**config.mk**
```make
export PLATFORM = ihp-sg13g2
export DESIGN_NAME = sorter_feeder
export DESIGN_NICKNAME = d
export VERILOG_FILES = /design/src/rtl/sorter_pkg.sv /design/src/rtl/feeder_bank.sv /design/src/rtl/sorter_feeder.sv
export SDC_FILE = /design/constraint.sdc
export NUM_CORES = 1
export LEC_CHECK = 0
export ABC_AREA = 1
export BUFFER_PORTS_ARGS = -buffer_cell sg13g2_buf_2
export CAP_MARGIN = 30
export CORE_MARGIN = 22
export CORE_UTILIZATION = 58
export CTS_BUF_LIST = sg13g2_buf_4 sg13g2_buf_8 sg13g2_buf_16
export DETAILED_ROUTE_END_ITERATION = 6
export GPL_TIMING_DRIVEN = 0
export PLACE_DENSITY_LB_ADDON = 0.2
export SETUP_SLACK_MARGIN = 0.2
export SYNTH_ARGS = -nofsm -noshare
export SYNTH_HDL_FRONTEND = slang
export SYNTH_HIERARCHICAL = 1
export SYNTH_SLANG_ARGS = --single-unit
```
**constraint.sdc**
```tcl
create_clock -name clk -period 3 [get_ports clk]
set_clock_uncertainty 0.15 [all_clocks]
set_input_delay 0.9 -clock clk [delete_from_list [all_inputs] [get_ports clk]]
set_output_delay 0.9 -clock clk [all_outputs]
set_load 0.02 [all_outputs]
```
**src/rtl/sorter_pkg.sv**
```systemverilog
// Shared types for the sorter front end: modulation codes, feeder FSM states
// and the groups-per-frame helper used to size a frame from its modulation.
package sorter_pkg;

  typedef enum logic [1:0] {
    MOD_QPSK   = 2'd0,
    MOD_QAM16  = 2'd1,
    MOD_QAM64  = 2'd2,
    MOD_QAM256 = 2'd3
  } mod_e;

  typedef enum logic [2:0] {
    ST_IDLE  = 3'd0,
    ST_FILL  = 3'd1,
    ST_ISSUE = 3'd2,
    ST_WAIT  = 3'd3,
    ST_DONE  = 3'd4
  } feeder_state_e;

  localparam int unsigned GROUP_WORDS = 4;

  // Four words per group, so groups = words/4 = 4^M / ... = 1 << (2*M).
  function automatic int unsigned groups_per_frame(input mod_e m);
    return 32'd1 << (32'd2 * 32'(m));
  endfunction

endpackage

```
**src/rtl/feeder_bank.sv**
```systemverilog
// Four-slot staging register for one group of metric words; slot 0 is the
// first word received and drives d1 downstream.
module feeder_bank #(
  parameter int WIDTH = 16
) (
  input  logic                  clk,
  input  logic                  rst,
  input  logic                  we_i,
  input  logic [1:0]            widx_i,
  input  logic [WIDTH-1:0]      wdata_i,
  output logic [3:0][WIDTH-1:0] data_o
);

  logic [3:0][WIDTH-1:0] slot_q;

  always_ff @(posedge clk or posedge rst) begin
    if (rst) begin
      slot_q <= '0;
    end else if (we_i) begin
      slot_q[widx_i] <= wdata_i;
    end
  end

  assign data_o = slot_q;

endmodule

```
**src/rtl/sorter_feeder.sv**
```systemverilog
// Packs a serial metric stream into groups of four for the sorter, one group per
// sorter_done. SORTER_FEEDER_PINGPONG_EN adds a second bank prefilled during WAIT.
module sorter_feeder
  import sorter_pkg::*;
#(
  parameter int WIDTH = 16,
  parameter int GRP_W = 6
) (
  input  logic             clk,
  input  logic             rst,
  input  logic [1:0]       M,
  input  logic             in_valid,
  input  logic [WIDTH-1:0] in_data,
  output logic             in_ready,
  input  logic             sorter_done,
  output logic [WIDTH-1:0] d1,
  output logic [WIDTH-1:0] d2,
  output logic [WIDTH-1:0] d3,
  output logic [WIDTH-1:0] d4,
  output logic             start,
  output logic [GRP_W-1:0] group_idx,
  output logic             busy,
  output logic             frame_done
);

  feeder_state_e         state_q, state_d;
  mod_e                  m_q, m_d;
  logic [2:0]            wcnt_q, wcnt_d;
  logic [GRP_W-1:0]      grp_q, grp_d;
  logic                  rdy;
  logic                  xfer;
  logic                  last_grp;
  logic [3:0][WIDTH-1:0] grp_data;

  assign last_grp = (32'(grp_q) == (groups_per_frame(m_q) - 32'd1));
  assign in_ready = rdy & ~rst;
  assign xfer     = in_valid & in_ready;

`ifdef SORTER_FEEDER_PINGPONG_EN
  logic                  sel_q, sel_d;
  logic                  wsel;
  logic                  idle_full;
  logic [3:0][WIDTH-1:0] bank0_data, bank1_data;

  // During WAIT the active bank is frozen on d1..d4, so writes go to the other one.
  assign wsel      = (state_q == ST_WAIT) ? ~sel_q : sel_q;
  assign idle_full = (wcnt_q == 3'd4) || (xfer && (wcnt_q == 3'd3));

  feeder_bank #(.WIDTH(WIDTH)) u_bank0 (
    .clk    (clk),
    .rst    (rst),
    .we_i   (xfer & ~wsel),
    .widx_i (wcnt_q[1:0]),
    .wdata_i(in_data),
    .data_o (bank0_data)
  );

  feeder_bank #(.WIDTH(WIDTH)) u_bank1 (
    .clk    (clk),
    .rst    (rst),
    .we_i   (xfer & wsel),
    .widx_i (wcnt_q[1:0]),
    .wdata_i(in_data),
    .data_o (bank1_data)
  );

  assign grp_data = sel_q ? bank1_data : bank0_data;

  always_ff @(posedge clk or posedge rst) begin
    if (rst) begin
      sel_q <= 1'b0;
    end else begin
      sel_q <= sel_d;
    end
  end
`else
  feeder_bank #(.WIDTH(WIDTH)) u_bank (
    .clk    (clk),
    .rst    (rst),
    .we_i   (xfer),
    .widx_i (wcnt_q[1:0]),
    .wdata_i(in_data),
    .data_o (grp_data)
  );
`endif

  assign d1 = grp_data[0];
  assign d2 = grp_data[1];
  assign d3 = grp_data[2];
  assign d4 = grp_data[3];

  always_comb begin
    rdy = 1'b0;
    case (state_q)
      ST_IDLE, ST_FILL: rdy = 1'b1;
`ifdef SORTER_FEEDER_PINGPONG_EN
      ST_WAIT:          rdy = ~last_grp && (wcnt_q != 3'd4);
`endif
      default:          rdy = 1'b0;
    endcase
  end

  always_ff @(posedge clk or posedge rst) begin
    if (rst) begin
      state_q <= ST_IDLE;
      m_q     <= MOD_QPSK;
      wcnt_q  <= '0;
      grp_q   <= '0;
    end else begin
      state_q <= state_d;
      m_q     <= m_d;
      wcnt_q  <= wcnt_d;
      grp_q   <= grp_d;
    end
  end

  always_comb begin
    state_d    = state_q;
    m_d        = m_q;
    wcnt_d     = wcnt_q;
    grp_d      = grp_q;
    start      = 1'b0;
    busy       = 1'b1;
    frame_done = 1'b0;
    group_idx  = grp_q;
`ifdef SORTER_FEEDER_PINGPONG_EN
    sel_d      = sel_q;
`endif
    case (state_q)
      ST_IDLE: begin
        busy = 1'b0;
        if (xfer) begin
          m_d     = mod_e'(M);
          wcnt_d  = 3'd1;
          state_d = ST_FILL;
        end
      end
      ST_FILL: begin
        if (xfer) begin
          if (wcnt_q == 3'd3) begin
            wcnt_d  = '0;
            state_d = ST_ISSUE;
          end else begin
            wcnt_d = wcnt_q + 3'd1;
          end
        end
      end
      ST_ISSUE: begin
        start   = 1'b1;
        state_d = ST_WAIT;
      end
      ST_WAIT: begin
`ifdef SORTER_FEEDER_PINGPONG_EN
        if (xfer) begin
          wcnt_d = wcnt_q + 3'd1;
        end
        if (sorter_done) begin
          if (last_grp) begin
            wcnt_d  = '0;
            state_d = ST_DONE;
          end else begin
            grp_d = grp_q + GRP_W'(1);
            sel_d = ~sel_q;
            // A complete prefilled bank skips FILL; a partial one resumes filling.
            if (idle_full) begin
              wcnt_d  = '0;
              state_d = ST_ISSUE;
            end else begin
              wcnt_d  = wcnt_q + {2'b00, xfer};
              state_d = ST_FILL;
            end
          end
        end
`else
        if (sorter_done) begin
          wcnt_d = '0;
          if (last_grp) begin
            state_d = ST_DONE;
          end else begin
            grp_d   = grp_q + GRP_W'(1);
            state_d = ST_FILL;
          end
        end
`endif
      end
      ST_DONE: begin
        frame_done = 1'b1;
        grp_d      = '0;
        state_d    = ST_IDLE;
      end
      default: begin
        state_d = ST_IDLE;
      end
    endcase
  end

endmodule
```
**ihp-sg13g2_excerpts/config.mk**
```make
# From ihp-sg13g2/config.mk (excerpt)
# A value set with ?= is a default, which the design's own settings replace.
export DONT_USE_CELLS += \
sg13g2_lgcp_1 \
sg13g2_sighold \
sg13g2_slgcp_1 \
sg13g2_dfrbp_2
export CORE_MARGIN ?= 17.5
export PLACE_DENSITY ?= 0.65
export MIN_ROUTING_LAYER    ?= Metal2
export MAX_ROUTING_LAYER    ?= Metal5
```
**ihp-sg13g2_excerpts/tech.lef**
```lef
# From ihp-sg13g2/lef/sg13g2_tech.lef (excerpt)
LAYER Metal2
  TYPE ROUTING ;
  DIRECTION VERTICAL ;
  PITCH 0.48 ;
  WIDTH 0.20 ;
END Metal2
LAYER Metal3
  TYPE ROUTING ;
  DIRECTION HORIZONTAL ;
  PITCH 0.42 ;
  WIDTH 0.20 ;
END Metal3
LAYER Metal4
  TYPE ROUTING ;
  DIRECTION VERTICAL ;
  PITCH 0.48 ;
  WIDTH 0.20 ;
END Metal4
LAYER Metal5
  TYPE ROUTING ;
  DIRECTION HORIZONTAL ;
  PITCH 0.42 ;
  WIDTH 0.20 ;
END Metal5
# From ihp-sg13g2/lef/sg13g2_stdcell.lef (excerpt)
SITE CoreSite
  CLASS CORE ;
  SIZE 0.48 BY 3.78 ;
END CoreSite
```
**ihp-sg13g2_excerpts/setRC.tcl**
```tcl
# From ihp-sg13g2/setRC.tcl (excerpt)
# kohm/um and pF/um, for estimates until the routed wires are extracted.
set_layer_rc -layer Metal2 -resistance 2.53519E-03 -capacitance 1.69121E-04
set_layer_rc -layer Metal3 -resistance 1.54329E-03 -capacitance 1.82832E-04
set_layer_rc -layer Metal4 -resistance 6.31424E-04 -capacitance 1.66454E-04
set_layer_rc -layer Metal5 -resistance 6.84051E-04 -capacitance 8.57431E-05
set_wire_rc -signal -resistance 2.07259E-03 -capacitance 1.73072E-04
set_wire_rc -clock -resistance 2.48603E-03 -capacitance 1.44812E-04
```
**ihp-sg13g2_excerpts/cells.lib**
```liberty
/* Parts of the Liberty data used for synthesis and timing (excerpt, values as in the source).
   Cells: for some kinds of gate, the type with the most total area after synthesis of the first
   run. It also covers part of the worst setup path after layout of the first run. Some of that
   path's arcs have their delay table, with only the index points near the path's slews and loads.
   The other tables are samples, cut to their first index points. Everything else is left out. */
/* ihp-sg13g2/lib/sg13g2_stdcell_typ_1p20V_25C.lib */
library (sg13g2_stdcell_typ_1p20V_25C) {
  delay_model : table_lookup;
  capacitive_load_unit (1,pf);
  leakage_power_unit : "1pW";
  time_unit : "1ns";
  voltage_unit : "1V";
  nom_temperature : 25;
  nom_voltage : 1.2;
  operating_conditions (sg13g2_stdcell_typ_1p20V_25C) {
    process : 1;
    temperature : 25;
    voltage : 1.2;
  }
  power_lut_template (POWER_7x7ds1) {
    variable_1 : input_transition_time;
    variable_2 : total_output_net_capacitance;
  }
  lu_table_template (TIMING_DELAY_7x7ds1) {
    variable_1 : input_net_transition;
    variable_2 : total_output_net_capacitance;
  }
  power_lut_template (passive_POWER_7x1ds1) {
    variable_1 : input_transition_time;
  }
  cell (sg13g2_buf_2) {
    area : 9.072;
    pin (X) {
      direction : "output";
      function : "A";
      timing () {
        related_pin : "A";
        timing_sense : positive_unate;
        timing_type : combinational;
        cell_rise (TIMING_DELAY_7x7ds1) {
          index_1 ("0.0186, 0.0966, 0.174");
          index_2 ("0.001, 0.0468, 0.078");
          values ( \
            "0.0560683, 0.126202, 0.169967", \
            "0.0935084, 0.164723, 0.20844", \
            "0.117733, 0.190429, 0.234213" \
          );
        }
        cell_fall (TIMING_DELAY_7x7ds1) {
          index_1 ("0.0186, 0.0966");
          index_2 ("0.001, 0.0468, 0.078");
          values ( \
            "0.0610477, 0.122568, 0.157706", \
            "0.0973287, 0.160149, 0.195372" \
          );
        }
      }
    }
    pin (A) {
      direction : "input";
      capacitance : 0.00261926;
      rise_capacitance : 0.002663;
      fall_capacitance : 0.00257552;
    }
  }
  cell (sg13g2_buf_8) {
    area : 23.5872;
    cell_leakage_power : 692.69;
    pin (X) {
      direction : "output";
      function : "A";
    }
    pin (A) {
      direction : "input";
      capacitance : 0.00856578;
      rise_capacitance : 0.00870885;
      fall_capacitance : 0.00842272;
    }
  }
  cell (sg13g2_dfrbpq_1) {
    area : 48.9888;
    cell_leakage_power : 510.516;
    pin (Q) {
      direction : "output";
      function : "IQ";
    }
    pin (CLK) {
      direction : "input";
      capacitance : 0.00276968;
      rise_capacitance : 0.00296935;
      fall_capacitance : 0.00253673;
      internal_power () {
        rise_power (passive_POWER_7x1ds1) {
          index_1 ("0.0186, 0.0966");
          values ( \
            "0.0110468, 0.0106605" \
          );
        }
      }
    }
    pin (D) {
      direction : "input";
      capacitance : 0.00141962;
      rise_capacitance : 0.00140953;
      fall_capacitance : 0.00142972;
    }
    pin (RESET_B) {
      direction : "input";
      capacitance : 0.00508666;
      rise_capacitance : 0.00509659;
      fall_capacitance : 0.00507838;
    }
    ff (IQ,IQN) {
      clear : "RESET_B'";
      clocked_on : "CLK";
      next_state : "D";
    }
  }
  cell (sg13g2_inv_1) {
    area : 5.4432;
    cell_leakage_power : 63.0032;
    pin (Y) {
      direction : "output";
      function : "!(A)";
    }
    pin (A) {
      direction : "input";
      capacitance : 0.00286745;
      rise_capacitance : 0.0029192;
      fall_capacitance : 0.00281571;
    }
  }
  cell (sg13g2_nand2_1) {
    area : 7.2576;
    cell_leakage_power : 81.2456;
    pin (Y) {
      direction : "output";
      function : "!(A*B)";
      internal_power () {
        related_pin : "B";
        rise_power (POWER_7x7ds1) {
          index_1 ("0.0186, 0.0966");
          index_2 ("0.001, 0.0234, 0.039");
          values ( \
            "0.00191815, 0.00206323, 0.00203896", \
            "0.00176814, 0.00192937, 0.00193448" \
          );
        }
      }
    }
    pin (A) {
      direction : "input";
      capacitance : 0.00288593;
      rise_capacitance : 0.00292764;
      fall_capacitance : 0.00284422;
    }
    pin (B) {
      direction : "input";
      capacitance : 0.00297812;
      rise_capacitance : 0.00309603;
      fall_capacitance : 0.0028602;
    }
  }
  cell (sg13g2_nor2_1) {
    area : 7.2576;
    cell_leakage_power : 82.9235;
    pin (Y) {
      direction : "output";
      function : "!(A+B)";
      timing () {
        related_pin : "A";
        timing_sense : negative_unate;
        timing_type : combinational;
        cell_rise (TIMING_DELAY_7x7ds1) {
          index_1 ("0.0186, 0.0966, 0.174");
          index_2 ("0.001, 0.0234");
          values ( \
            "0.0419479, 0.172917", \
            "0.0656106, 0.20404", \
            "0.078468, 0.231196" \
          );
        }
      }
    }
    pin (A) {
      direction : "input";
      capacitance : 0.00304068;
      rise_capacitance : 0.00301218;
      fall_capacitance : 0.00306918;
    }
    pin (B) {
      direction : "input";
      capacitance : 0.00291906;
      rise_capacitance : 0.00299277;
      fall_capacitance : 0.00284534;
    }
  }
}
```
Cells and area after synthesis of the first run, for the excerpt's cell types:

Cells by type
* dfrbpq_1: number 78, area 3821.1 um^2
* nand2_1: number 167, area 1212.0 um^2
* buf_8: number 8, area 188.7 um^2
* nor2_1: number 16, area 116.1 um^2
* inv_1: number 16, area 87.1 um^2
* buf_2: number 2, area 18.1 um^2
* other types (16): number 113, area 1130.4 um^2
* total: number 400, area 6573.6 um^2

Slew, load and delay along the final worst setup path of the first run:

With extracted wires. A load is pins plus wire; the timer also models wire resistance, so a delay can differ from the table's value at that load.

* path type: input port to output port
* input arrival: 0.9000 ns

Arcs
* buf_2: arc A to X, edges fall to fall, input wire delay 0.0001 ns, slew at the input 0.0001 ns, load 0.0202 pF, cell delay 0.0780 ns
* nor2_1: arc A to Y, edges fall to rise, input wire delay 0.0002 ns, slew at the input 0.0421 ns, load 0.0032 pF, cell delay 0.0624 ns
* buf_2: arc A to X, edges rise to rise, input wire delay 0.0000 ns, slew at the input 0.0526 ns, load 0.0245 pF, cell delay 0.1084 ns

* arrival time: 1.1494 ns
* required time: 1.9500 ns
* setup slack: 0.8006 ns

==> results.md, run 1 <==
* Status: finished, violations left
* Failing checks: max-fanout violations
* Post-synthesis mux area share at 0.2760%
* Total gr overflow at 0
* Most frequent cells in the layout: nand2_1, buf_2, dfrbpq_1
* Design Area, Final at 8390 um^2
* Final Power at 4.605 mW
* Placer Congestion at 0.5207
* Pre-CTS setup slack at 0.5785 ns
* Main combinational cell family by area after synthesis: simple AND/OR/NAND/NOR gates
* Metal4 routed WL at ~500 um
* Hold Vio Cnt, Final at 0
* Top cell type's share of synthesized area at 58.13%
* Leak at 221.0 nW
* Initial antenna violation count at 0
* Final WL at 14520 um
* Commonest non-fill, non-tap cell in the layout: nand2_1
* CP cell instances: buf_2 > nor2_1 > buf_2
* Initial DRC count at ~170
* Post-synthesis instance total at 400
* Final core occ at 77.49%
* Final Cycle Share at between 70% and 80%
* Area grow syn2layout at 27.63%
* # resized after CTS at 0
* Die Height at 150.5 um
* Cell row count at 27
* Core area at 10830 um^2
* DR vias at 3145
* Initial Util at 60.72%
* Min Hold Slack at 0.1374 ns
* Count of different cell masters after synthesis at 22
* Clk pwr share at between 20% and 30%
* Final Slew Violations at 0
* Max incr delay on CP at 0.11 ns
* NumNets Final at 564
* Clock Latency Late Sink at 0.45 ns
* Crit end category: primary output
* WL Metal3 at 6014 um
* Net Sw Frac at 27.67%
* Post-Syn Area at ~6600 um^2
* Setup TNS at 0 ns
* Hold buffers post-CTS at 0
* Remaining DRCs at 0
* Vias in the first global route at 3135
* Cell taking the most area after synthesis: dfrbpq_1
* Simple-gate share of the synthesized area at ~34%
* Worst vdd ir at 6.088 mV
* Avg Inst Size Synth at 16.43 um^2
* Max clock buf depth at 2
* DR WL/cell at ~27 um
* Min Tclk post-route at 2.199 ns
* Non-Filler Instances at between 500 and 600
* Worst min-delay path class: register to register
* Metal2 WL at 8004 um
* Compound-Gate Fraction of Synth Area at 1.739%
* Drt first pass iters at 5
* Clock Pin Slew Worst Setup and Hold Paths at roughly 0.030 ns
* Highest clock rate at roughly 450 MHz
* Pins over their fanout limit at 1
* Multi-input logic area at roughly 2300 um^2
* # Taps at 0
* Port buffer count at 95
* Setup CP Type: input pin to primary output
* Setup Viol. Count Final at 0
* Share of cells above drive strength 1 at 30.44%
* Postcts setup bufs at 0
* H-tree levels at 4
* WP data required at 1.95 ns
* Placed inst area at 7639 um^2
* Largest net degree at the start of global routing at 17
* Max-cap violations at 0
* CTS buffer count at 17
* P per Cell Area at 548.9 nW/um^2
* Post-synth net total at approximately 420
* Synth top area cells: dfrbpq_1, nand2_1, nand3_1
* # IOs at 96
* Root buffer cell: buf_4
* First-pass GRT wire length at approximately 22000 um
* Seq/Total Area, Yosys at 58.13%
* Int Pwr at 3.331 mW
* Synth warnings at 4
* Yosys reg bits at just under 80
* Crit-path max FO at 5
* Worst EP arrival at 1.15 ns
* Antenna-violating nets left at 0
* CP startpoint kind: input pin
* Relative slew margins at 80.47%
* Tightest Pin Transition at 0.4898 ns
* Die area at roughly 23000 um^2
* RSZ-0062 raised after global routing: no
* NetSw at 1.274 mW
* N_diodes at 0
* Detail Placement HPWL at between 10000 and 15000 um
* GRT Overall Usage at a little under 9%
* Die width at roughly 150 um
* Xor/xnor share of the synthesized area at 0%
* CTS tree: done
* Setup ws final at 0.8006 ns
* Crit-path slowest cell: buf_2
* Worst path most repeated cell: buf_2
* Clock sinks at 78
* Vias/cell at a little under 6
* Dpl cells at 523
* Sequential power share at 47.9%
* Fillers at 446
* Register area at 3821 um^2
* Logic pwr share at 27.4%
worst max-delay path, delay by kind of cell:
kind,cells,cell delay [ns]
buffers and inverters,2,0.19
and+or+nand+nor,1,0.06
flip-flops by register name, indices dropped and copies added, names as in the netlist:
name,count
wcnt_q,3
state_q,3
u_bank/data_o,64
m_q,2
group_idx,6
logic make-up after synthesis:
family	Yosys count
compound gates	12
buf+inv	36
flops	78
mux	1
simple gates	273
area by class of cell:
cell class,instances,share of cell area [%]
plain buffers,16,3.330
clock buffers,17,8.824
clock inverters,2,0.1298
inverters,20,1.471
multi-input cells,286,28.01
flip-flops and latches,78,45.55
repair buffers,123,12.69
metal layers:
layer / part of all wire (%) / GRT usage, % / vias to the layer above
Metal2: 55 / 23.71 / 1432
Metal3: 41 / 13.01 / 99
Metal5: 0.0069 / 0 / -
Metal4: 3.5 / 0.1043 / 2
Metal1: - / - / 1612
power by group through the flow:
stage / clock (mW) / combinational (mW) / sequential [mW]
4_1_cts: 1.15 / 1.28 / 2.21
3_5_place_dp: 0 / 1.26 / 2.21
5_1_grt: 1.19 / 1.38 / 2.24
3_3_place_gp: 0 / 1.20 / 2.21
6_report: 1.14 / 1.26 / 2.21
2_1_floorplan: 0 / 0.507 / 2.42
cells in the mapped netlist:
cell,number
mux2_1,1
nor4_1,1
nor2_2,7
inv_2,2
inv_4,2
a21oi_2,1
nand2_1,167
a21oi_1,5
o21ai_1,6
inv_1,16
nand3_1,45
buf_2,2
nor2b_1,2
nand2b_2,1
nor2_1,16
nor3_1,8
nor3_2,1
buf_8,8
buf_4,4
buf_1,2
dfrbpq_1,78
nand2_2,25
path summary, 6_finish.rpt:
check                                  from                end  slack, ns  depth (start not counted)
max                                     rst           in_ready       0.80                          3
min                        u_bank/data_o[8]   u_bank/data_o[8]       0.14                          2
max reg2reg                      state_q[2]  u_bank/data_o[50]       1.08                          9
min reg2reg                u_bank/data_o[8]   u_bank/data_o[8]       0.14                          2
max in group asynchronous               rst   u_bank/data_o[8]       1.59                          4
min in group asynchronous               rst  u_bank/data_o[35]       0.73                          3
Note: power is estimated with default switching activity, not from simulation.
==> inputs of run 2 (changes only) <==
--- a/config.mk
+++ b/config.mk
@@ -9,7 +9,7 @@
 export BUFFER_PORTS_ARGS = -buffer_cell sg13g2_buf_2
 export CAP_MARGIN = 30
 export CORE_MARGIN = 22
-export CORE_UTILIZATION = 58
+export CORE_UTILIZATION = 48
 export CTS_BUF_LIST = sg13g2_buf_4 sg13g2_buf_8 sg13g2_buf_16
 export DETAILED_ROUTE_END_ITERATION = 6
 export GPL_TIMING_DRIVEN = 0
==> constraint.sdc (replaced) <==
create_clock -name clk -period 2 [get_ports clk]
set_clock_uncertainty 0.15 [all_clocks]
set_input_delay 0.6 -clock clk [delete_from_list [all_inputs] [get_ports clk]]
set_output_delay 0.6 -clock clk [all_outputs]
set_load 0.02 [all_outputs]
==> run 2 against run 1 <==
  * The flow still finishes with violations (max-fanout violations)
  * Worst hold slack got worse by 0.0055 ns
  * Via count shrank 3.9%
  * Count of clock-buffer cells in the layout is the same
  * Setup slack got worse by 0.55 ns
  * Cell count rose by 0.18%
  * Sequential power grew 49%
  * Clock power up 50%
  * First-iteration DRC count fell by 25%
  * Global-route usage down 1.2 points
  * Flip-flop and latch count stayed put
  * Critical path depth grew 1
  * Total power is 50% higher
  * Critical endpoint unchanged
==> results.md, run 2 (synthesis gave the netlist of run 1 again) <==
* NumNets Final at 565 (was 564)
* CTS buffer count at 17 (unchanged)
* Crit-path max FO at 5 (unchanged)
* Crit-path slowest cell: dfrbpq_2 (was buf_2)
* Total gr overflow at 0 (unchanged)
* Area grow syn2layout at 28.04% (was 27.63%)
* Core area at 13230 um^2 (was 10830 um^2)
* Cell row count at 30 (was 27)
* Non-Filler Instances at 543 (was 542)
* Die width at 161.0 um (was 150.5 um)
* RSZ-0062 raised after global routing: yes (was no)
* CP cell instances: nor2_2 > inv_2 > nor2_1 > buf_2 (was buf_2 > nor2_1 > buf_2)
* GRT Overall Usage at 7.697% (was 8.868%)
* Initial antenna violation count at 0 (unchanged)
* Fillers at 711 (was 446)
* Share of cells above drive strength 1 at 31.31% (was 30.44%)
* Hold buffers post-CTS at 0 (unchanged)
* Placer Congestion at 0.5647 (was 0.5207)
* Max reg flops at 64 (unchanged)
* Vias/cell at 5.564 (was 5.803)
* Clock sinks at 78 (unchanged)
* Max incr delay on CP at 0.21 ns (was 0.11 ns)
* Port buffer count at 95 (unchanged)
* Failing checks: max-fanout violations (unchanged)
* Die Height at 161.0 um (was 150.5 um)
* Clock Pin Slew Worst Setup and Hold Paths at 0.03 ns (about the same)
* Min Tclk post-route at 1.745 ns
* Highest clock rate at 572.9 MHz
* Initial DRC count at 125 (was 166)
* H-tree levels at 4 (unchanged)
* WL Metal3 at 6552 um (was 6014 um)
* Final Cycle Share at 87.27%
* Setup CP Type: register to primary output (was input pin to primary output)
* Drt first pass iters at 4 (was 5)
* Most frequent cells in the layout: nand2_1, buf_2, dfrbpq_1 (unchanged)
* First-pass GRT wire length at 22080 um (was 21900 um)
* Commonest non-fill, non-tap cell in the layout: nand2_1 (unchanged)
* Worst vdd ir at 7.661 mV (was 6.088 mV)
* WP data required at 1.25 ns (was 1.95 ns)
* Metal4 routed WL at 278 um (was 502 um)
* Crit end category: primary output (unchanged)
* Leak at 355.2 nW (was 221.0 nW)
* Detail Placement HPWL at 11300 um (about the same)
* # IOs at 96 (unchanged)
* DR vias at 3021 (was 3145)
* Antenna-violating nets left at 0 (unchanged)
* CP startpoint kind: register (was input pin)
* Final WL at 14330 um (was 14520 um)
* N_diodes at 0 (unchanged)
* Relative slew margins at 87.14% (was 80.47%)
* Root buffer cell: buf_4 (unchanged)
* # Taps at 0 (unchanged)
* Status: finished, violations left (unchanged)
* Pins over their fanout limit at 1 (unchanged)
* Initial Util at 49.70% (was 60.72%)
* Final Slew Violations at 0 (unchanged)
* Max clock buf depth at 2 (unchanged)
* Setup Viol. Count Final at 0 (unchanged)
* Die area at 25930 um^2 (was 22640 um^2)
* Setup ws final at 0.2545 ns (was 0.8006 ns)
* Vias in the first global route at 3233 (was 3135)
* Dpl cells at 523 (unchanged)
* Pre-CTS setup slack at -0.1676 ns (was 0.5785 ns)
* Worst min-delay path class: register to register (unchanged)
* Metal2 WL at 7500 um (was 8004 um)
* Tightest Pin Transition at 0.3224 ns (was 0.4898 ns)
* Setup TNS at 0 ns (unchanged)
* P per Cell Area at 818.2 nW/um^2 (was 548.9 nW/um^2)
* Max-cap violations at 0 (unchanged)
* Remaining DRCs at 0 (unchanged)
* DR WL/cell at 26.39 um (was 26.80 um)
* CTS tree: done (unchanged)
* Largest net degree at the start of global routing at 17 (unchanged)
* Hold Vio Cnt, Final at 0 (unchanged)
* Clock Latency Late Sink at 0.45 ns (about the same)
* Worst EP arrival at 1.00 ns (was 1.15 ns)
## run 2: cell types whose count changed in the layout (fill, tap and decap cells not counted), sizes merged
cell	before	now
buf	156	157
## run 2: power breakdown
group | switching, mW | internal (mW)
registers | 0.268 | 3.03
clock network | 0.491 | 1.22
logic | 1.13 | 0.743
total | 1.89 | 5.00
## run 2: path summary, 6_finish.rpt
check / depth (start not counted) / end / startpoint / slack (ns)
worst min register to register: 2 / wcnt_q[2] / wcnt_q[2] / 0.13
worst max-delay path: 4 / in_ready / state_q[2] / 0.25
min in group asynchronous: 3 / wcnt_q[1] / rst / 0.45
worst min-delay path: 2 / wcnt_q[2] / wcnt_q[2] / 0.13
worst max register to register: 9 / u_bank/data_o[63] / state_q[2] / 0.38
max in group asynchronous: 5 / u_bank/data_o[46] / rst / 0.65
## run 2: final cells by class
class / instances / area [um^2] / area share, %
sequential: 78 / 3823 / 45.42
multi-input combinational: 286 / 2364 / 28.09
timing repair buffer: 124 / 1072 / 12.74
clock buffer: 17 / 740.3 / 8.795
buffer: 16 / 279.4 / 3.320
inverter: 20 / 127.0 / 1.509
clock inverter: 2 / 10.89 / 0.1293
## run 2: critical path, delay by kind of cell, from the launching register on
| family | cells | cell delay [ns] |
|---|---|---|
| flops | 1 | 0.21 |
| simple gates | 2 | 0.17 |
| buf+inv | 2 | 0.17 |
## run 2: repair_timing
action                     4_1_cts  5_1_grt
setup endpoints to repair       42        4
cloned                           0        0
pin swaps                        1        0
setup buffers                    1        0
gates resized for setup          1        3
## run 2: through the flow
stage / area [um^2] / power (mW) / util (%) / hold slack, ns
2_1_floorplan: 6575 / 4.391 / - / 0.1062
3_3_place_gp: 7437 / 5.116 / 56.23 / 0.1198
3_5_place_dp: 7640 / 5.212 / 57.76 / 0.1231
4_1_cts: 8406 / 6.951 / 63.55 / 0.1325
5_1_grt: 8417 / 7.224 / 63.64 / 0.1450
6_report: 8417 / 6.887 / 63.64 / 0.1319
## run 2: layer usage
metal	GRT usage [%]	vias to the layer above	part of all wire, %
Metal1	-	1617	-
Metal2	18.94	1366	52
Metal3	12.55	38	46
Metal4	0.03521	0	1.9
Metal5	0	-	0
==> inputs of run 3 (changes only) <==
--- a/config.mk
+++ b/config.mk
@@ -8,6 +8,7 @@
 export ABC_AREA = 1
 export BUFFER_PORTS_ARGS = -buffer_cell sg13g2_buf_2
 export CAP_MARGIN = 30
+export CORE_ASPECT_RATIO = 0.75
 export CORE_MARGIN = 22
 export CORE_UTILIZATION = 48
 export CTS_BUF_LIST = sg13g2_buf_4 sg13g2_buf_8 sg13g2_buf_16
==> run 3 against run 2 <==
  * The flow still finishes with violations (max-fanout violations)
  * Wire length rose by 2.0%
  * Die area rose by 0.41%
  * Total power is 0.75% higher
  * Critical path depth unchanged
  * Cell count rose by 1.1%
  * Worst hold slack got worse by 0.0040 ns
  * Clock power about the same
  * Global-route usage about the same
  * Critical endpoint is now busy
  * Largest power group unchanged
  * Highest routed layer is now Metal5
==> results.md, run 3 (synthesis gave the netlist of run 1 again) <==
* Status: finished, violations left (unchanged)
* Failing checks: max-fanout violations (unchanged)
* P per Cell Area at 820.3 nW/um^2 (was 818.2 nW/um^2)
* WP data required at 1.25 ns (about the same)
* Worst EP arrival at 1.00 ns (about the same)
* DR vias at 3081 (was 3021)
* Max incr delay on CP at 0.20 ns (was 0.21 ns)
* N_diodes at 0 (unchanged)
* # IOs at 96 (unchanged)
* Net Sw Frac at 27.65% (was 27.41%)
* Die Height at 145.3 um (was 161.0 um)
* Max reg flops at 64 (unchanged)
* Final Cycle Share at 87.55% (was 87.27%)
* Commonest non-fill, non-tap cell in the layout: nand2_1 (unchanged)
* NumNets Final at 571 (was 565)
* Max clock buf depth at 2 (unchanged)
* Total gr overflow at 0 (unchanged)
* Largest net degree at the start of global routing at 17 (unchanged)
* Most frequent cells in the layout: nand2_1, buf_2, dfrbpq_1 (unchanged)
* Final WL at 14620 um (was 14330 um)
* RSZ-0062 raised after global routing: yes (unchanged)
* Area grow syn2layout at 28.68% (was 28.04%)
* Max-cap violations at 0 (unchanged)
* Crit-path slowest cell: dfrbpq_2 (unchanged)
* Crit end category: primary output (unchanged)
* Cell row count at 26 (was 30)
* Setup CP Type: register to primary output (unchanged)
* Setup Viol. Count Final at 0 (unchanged)
* Remaining DRCs at 0 (unchanged)
* Worst min-delay path class: register to register (unchanged)
* Setup TNS at 0 ns (unchanged)
* GRT Overall Usage at 7.744% (was 7.697%)
* Hold Vio Cnt, Final at 0 (unchanged)
* Crit-path max FO at 5 (unchanged)
* Int Pwr at 5.020 mW (was 4.999 mW)
* Worst vdd ir at 19.09 mV (was 7.661 mV)
* Min Hold Slack at 0.1279 ns (was 0.1319 ns)
* Clock sinks at 78 (unchanged)
* Dpl cells at 522 (was 523)
* Initial Util at 49.59% (was 49.70%)
* CTS tree: done (unchanged)
* Vias/cell at 5.612 (was 5.564)
* Sequential power share at 47.6% (was 47.9%)
* Leak at 361.5 nW (was 355.2 nW)
* Clock Latency Late Sink at 0.46 ns (was 0.45 ns)
* Pins over their fanout limit at 1 (unchanged)
* Placer Congestion at 0.5256 (was 0.5647)
* NetSw at 1.918 mW (was 1.888 mW)
* Hold buffers post-CTS at 0 (unchanged)
* CP cell instances: nor2_2 > buf_1 > nand2_2 > buf_2 (was nor2_2 > inv_2 > nor2_1 > buf_2)
* CP startpoint kind: register (unchanged)
* CP delay by family, top: flip-flops (unchanged)
* Detail Placement HPWL at 11590 um (was 11300 um)
* Final core occ at 63.81% (was 63.64%)
* Share of cells above drive strength 1 at 31.15% (was 31.31%)
* First-pass GRT wire length at 22330 um (was 22080 um)
* Initial antenna violation count at 0 (unchanged)
* Relative slew margins at 86.86% (was 87.14%)
* Port buffer count at 95 (unchanged)
* Clk pwr share at 25.0% (was 24.9%)
* Min Tclk post-route at 1.751 ns (was 1.745 ns)
* Root buffer cell: buf_4 (unchanged)
* DR WL/cell at 26.63 um (was 26.39 um)
* CTS buffer count at 17 (unchanged)
* # Taps at 0 (unchanged)
* Tightest Pin Transition at 0.3295 ns (was 0.3224 ns)
* Vias in the first global route at 3292 (was 3233)
* Fillers at 684 (was 711)
* Clock Pin Slew Worst Setup and Hold Paths at 0.03 ns (about the same)
* Antenna-violating nets left at 0 (unchanged)
* Final Power at 6.938 mW (was 6.887 mW)
* Drt first pass iters at 4 (unchanged)
* Final Slew Violations at 0 (unchanged)
* Die area at 26040 um^2 (was 25930 um^2)
* Highest clock rate at 571.1 MHz (was 572.9 MHz)
* Core area at 13260 um^2 (was 13230 um^2)
* H-tree levels at 4 (unchanged)
* CP bufs+invs at 2 (unchanged)
* Logic pwr share at 27.4% (was 27.2%)
* Initial DRC count at 127 (was 125)
* Die width at 179.1 um (was 161.0 um)
* Non-Filler Instances at 549 (was 543)
[run 3: changes by cell type in the layout (fill, tap and decap cells not counted), sizes merged]
cell	previous run	this run
buf	157	163
[run 3: area by class of cell]
type,instances,area (um^2),share of cell area (%)
buffer,16,279.4,3.303
clock buffer,17,740.3,8.752
clock inverter,2,10.89,0.1287
inverter,20,127.0,1.502
multi-input combinational,286,2361,27.91
sequential,78,3825,45.22
timing repair buffer,130,1116,13.19
[run 3: tightest hold or removal path, delay by kind of cell, from the launching register on]
kind	cells	cell delay [ns]
DFF	1	0.17
buffers and inverters	1	0.04
and+or+nand+nor	1	0.04
[run 3: per-stage QoR]
stage	instance area (um^2)	setup slack [ns]
after CTS	8406	0.2079
after global routing	8459	0.1855
after global placement	7437	0.1008
after floorplan	6575	0.3690
final	8459	0.2490
after detailed placement	7633	-0.09331
[run 3: timing repair]
action	in CTS	in global routing
setup buffers	3	5
pin swaps	2	1
setup endpoints to repair	23	45
gates resized for setup	0	5
[run 3: worst paths after layout]
path / from / end / slack [ns] / cells after the start
min reg2reg: wcnt_q[2] / wcnt_q[2] / 0.13 / 2
max: state_q[2] / busy / 0.25 / 4
max reg2reg: state_q[2] / u_bank/data_o[2] / 0.36 / 10
max in group asynchronous: rst / u_bank/data_o[7] / 0.90 / 4
min: wcnt_q[2] / wcnt_q[2] / 0.13 / 2
min in group asynchronous: rst / u_bank/data_o[63] / 0.45 / 3
[run 3: power by group through the flow]
stage                     sequential [mW]  clock [mW]  combinational (mW)
after floorplan                      3.63           0               0.760
after global placement               3.32           0                1.81
after detailed placement             3.32           0                1.90
after CTS                            3.31        1.76                1.91
after global routing                 3.36        1.81                2.10
final                                3.30        1.73                1.90
[run 3: per-layer routing]
metal | track usage, % | wire, um
Metal2 | 18.44 | 7546
Metal3 | 13.06 | 6820
Metal4 | 0 | 196
Metal5 | 0 | 56
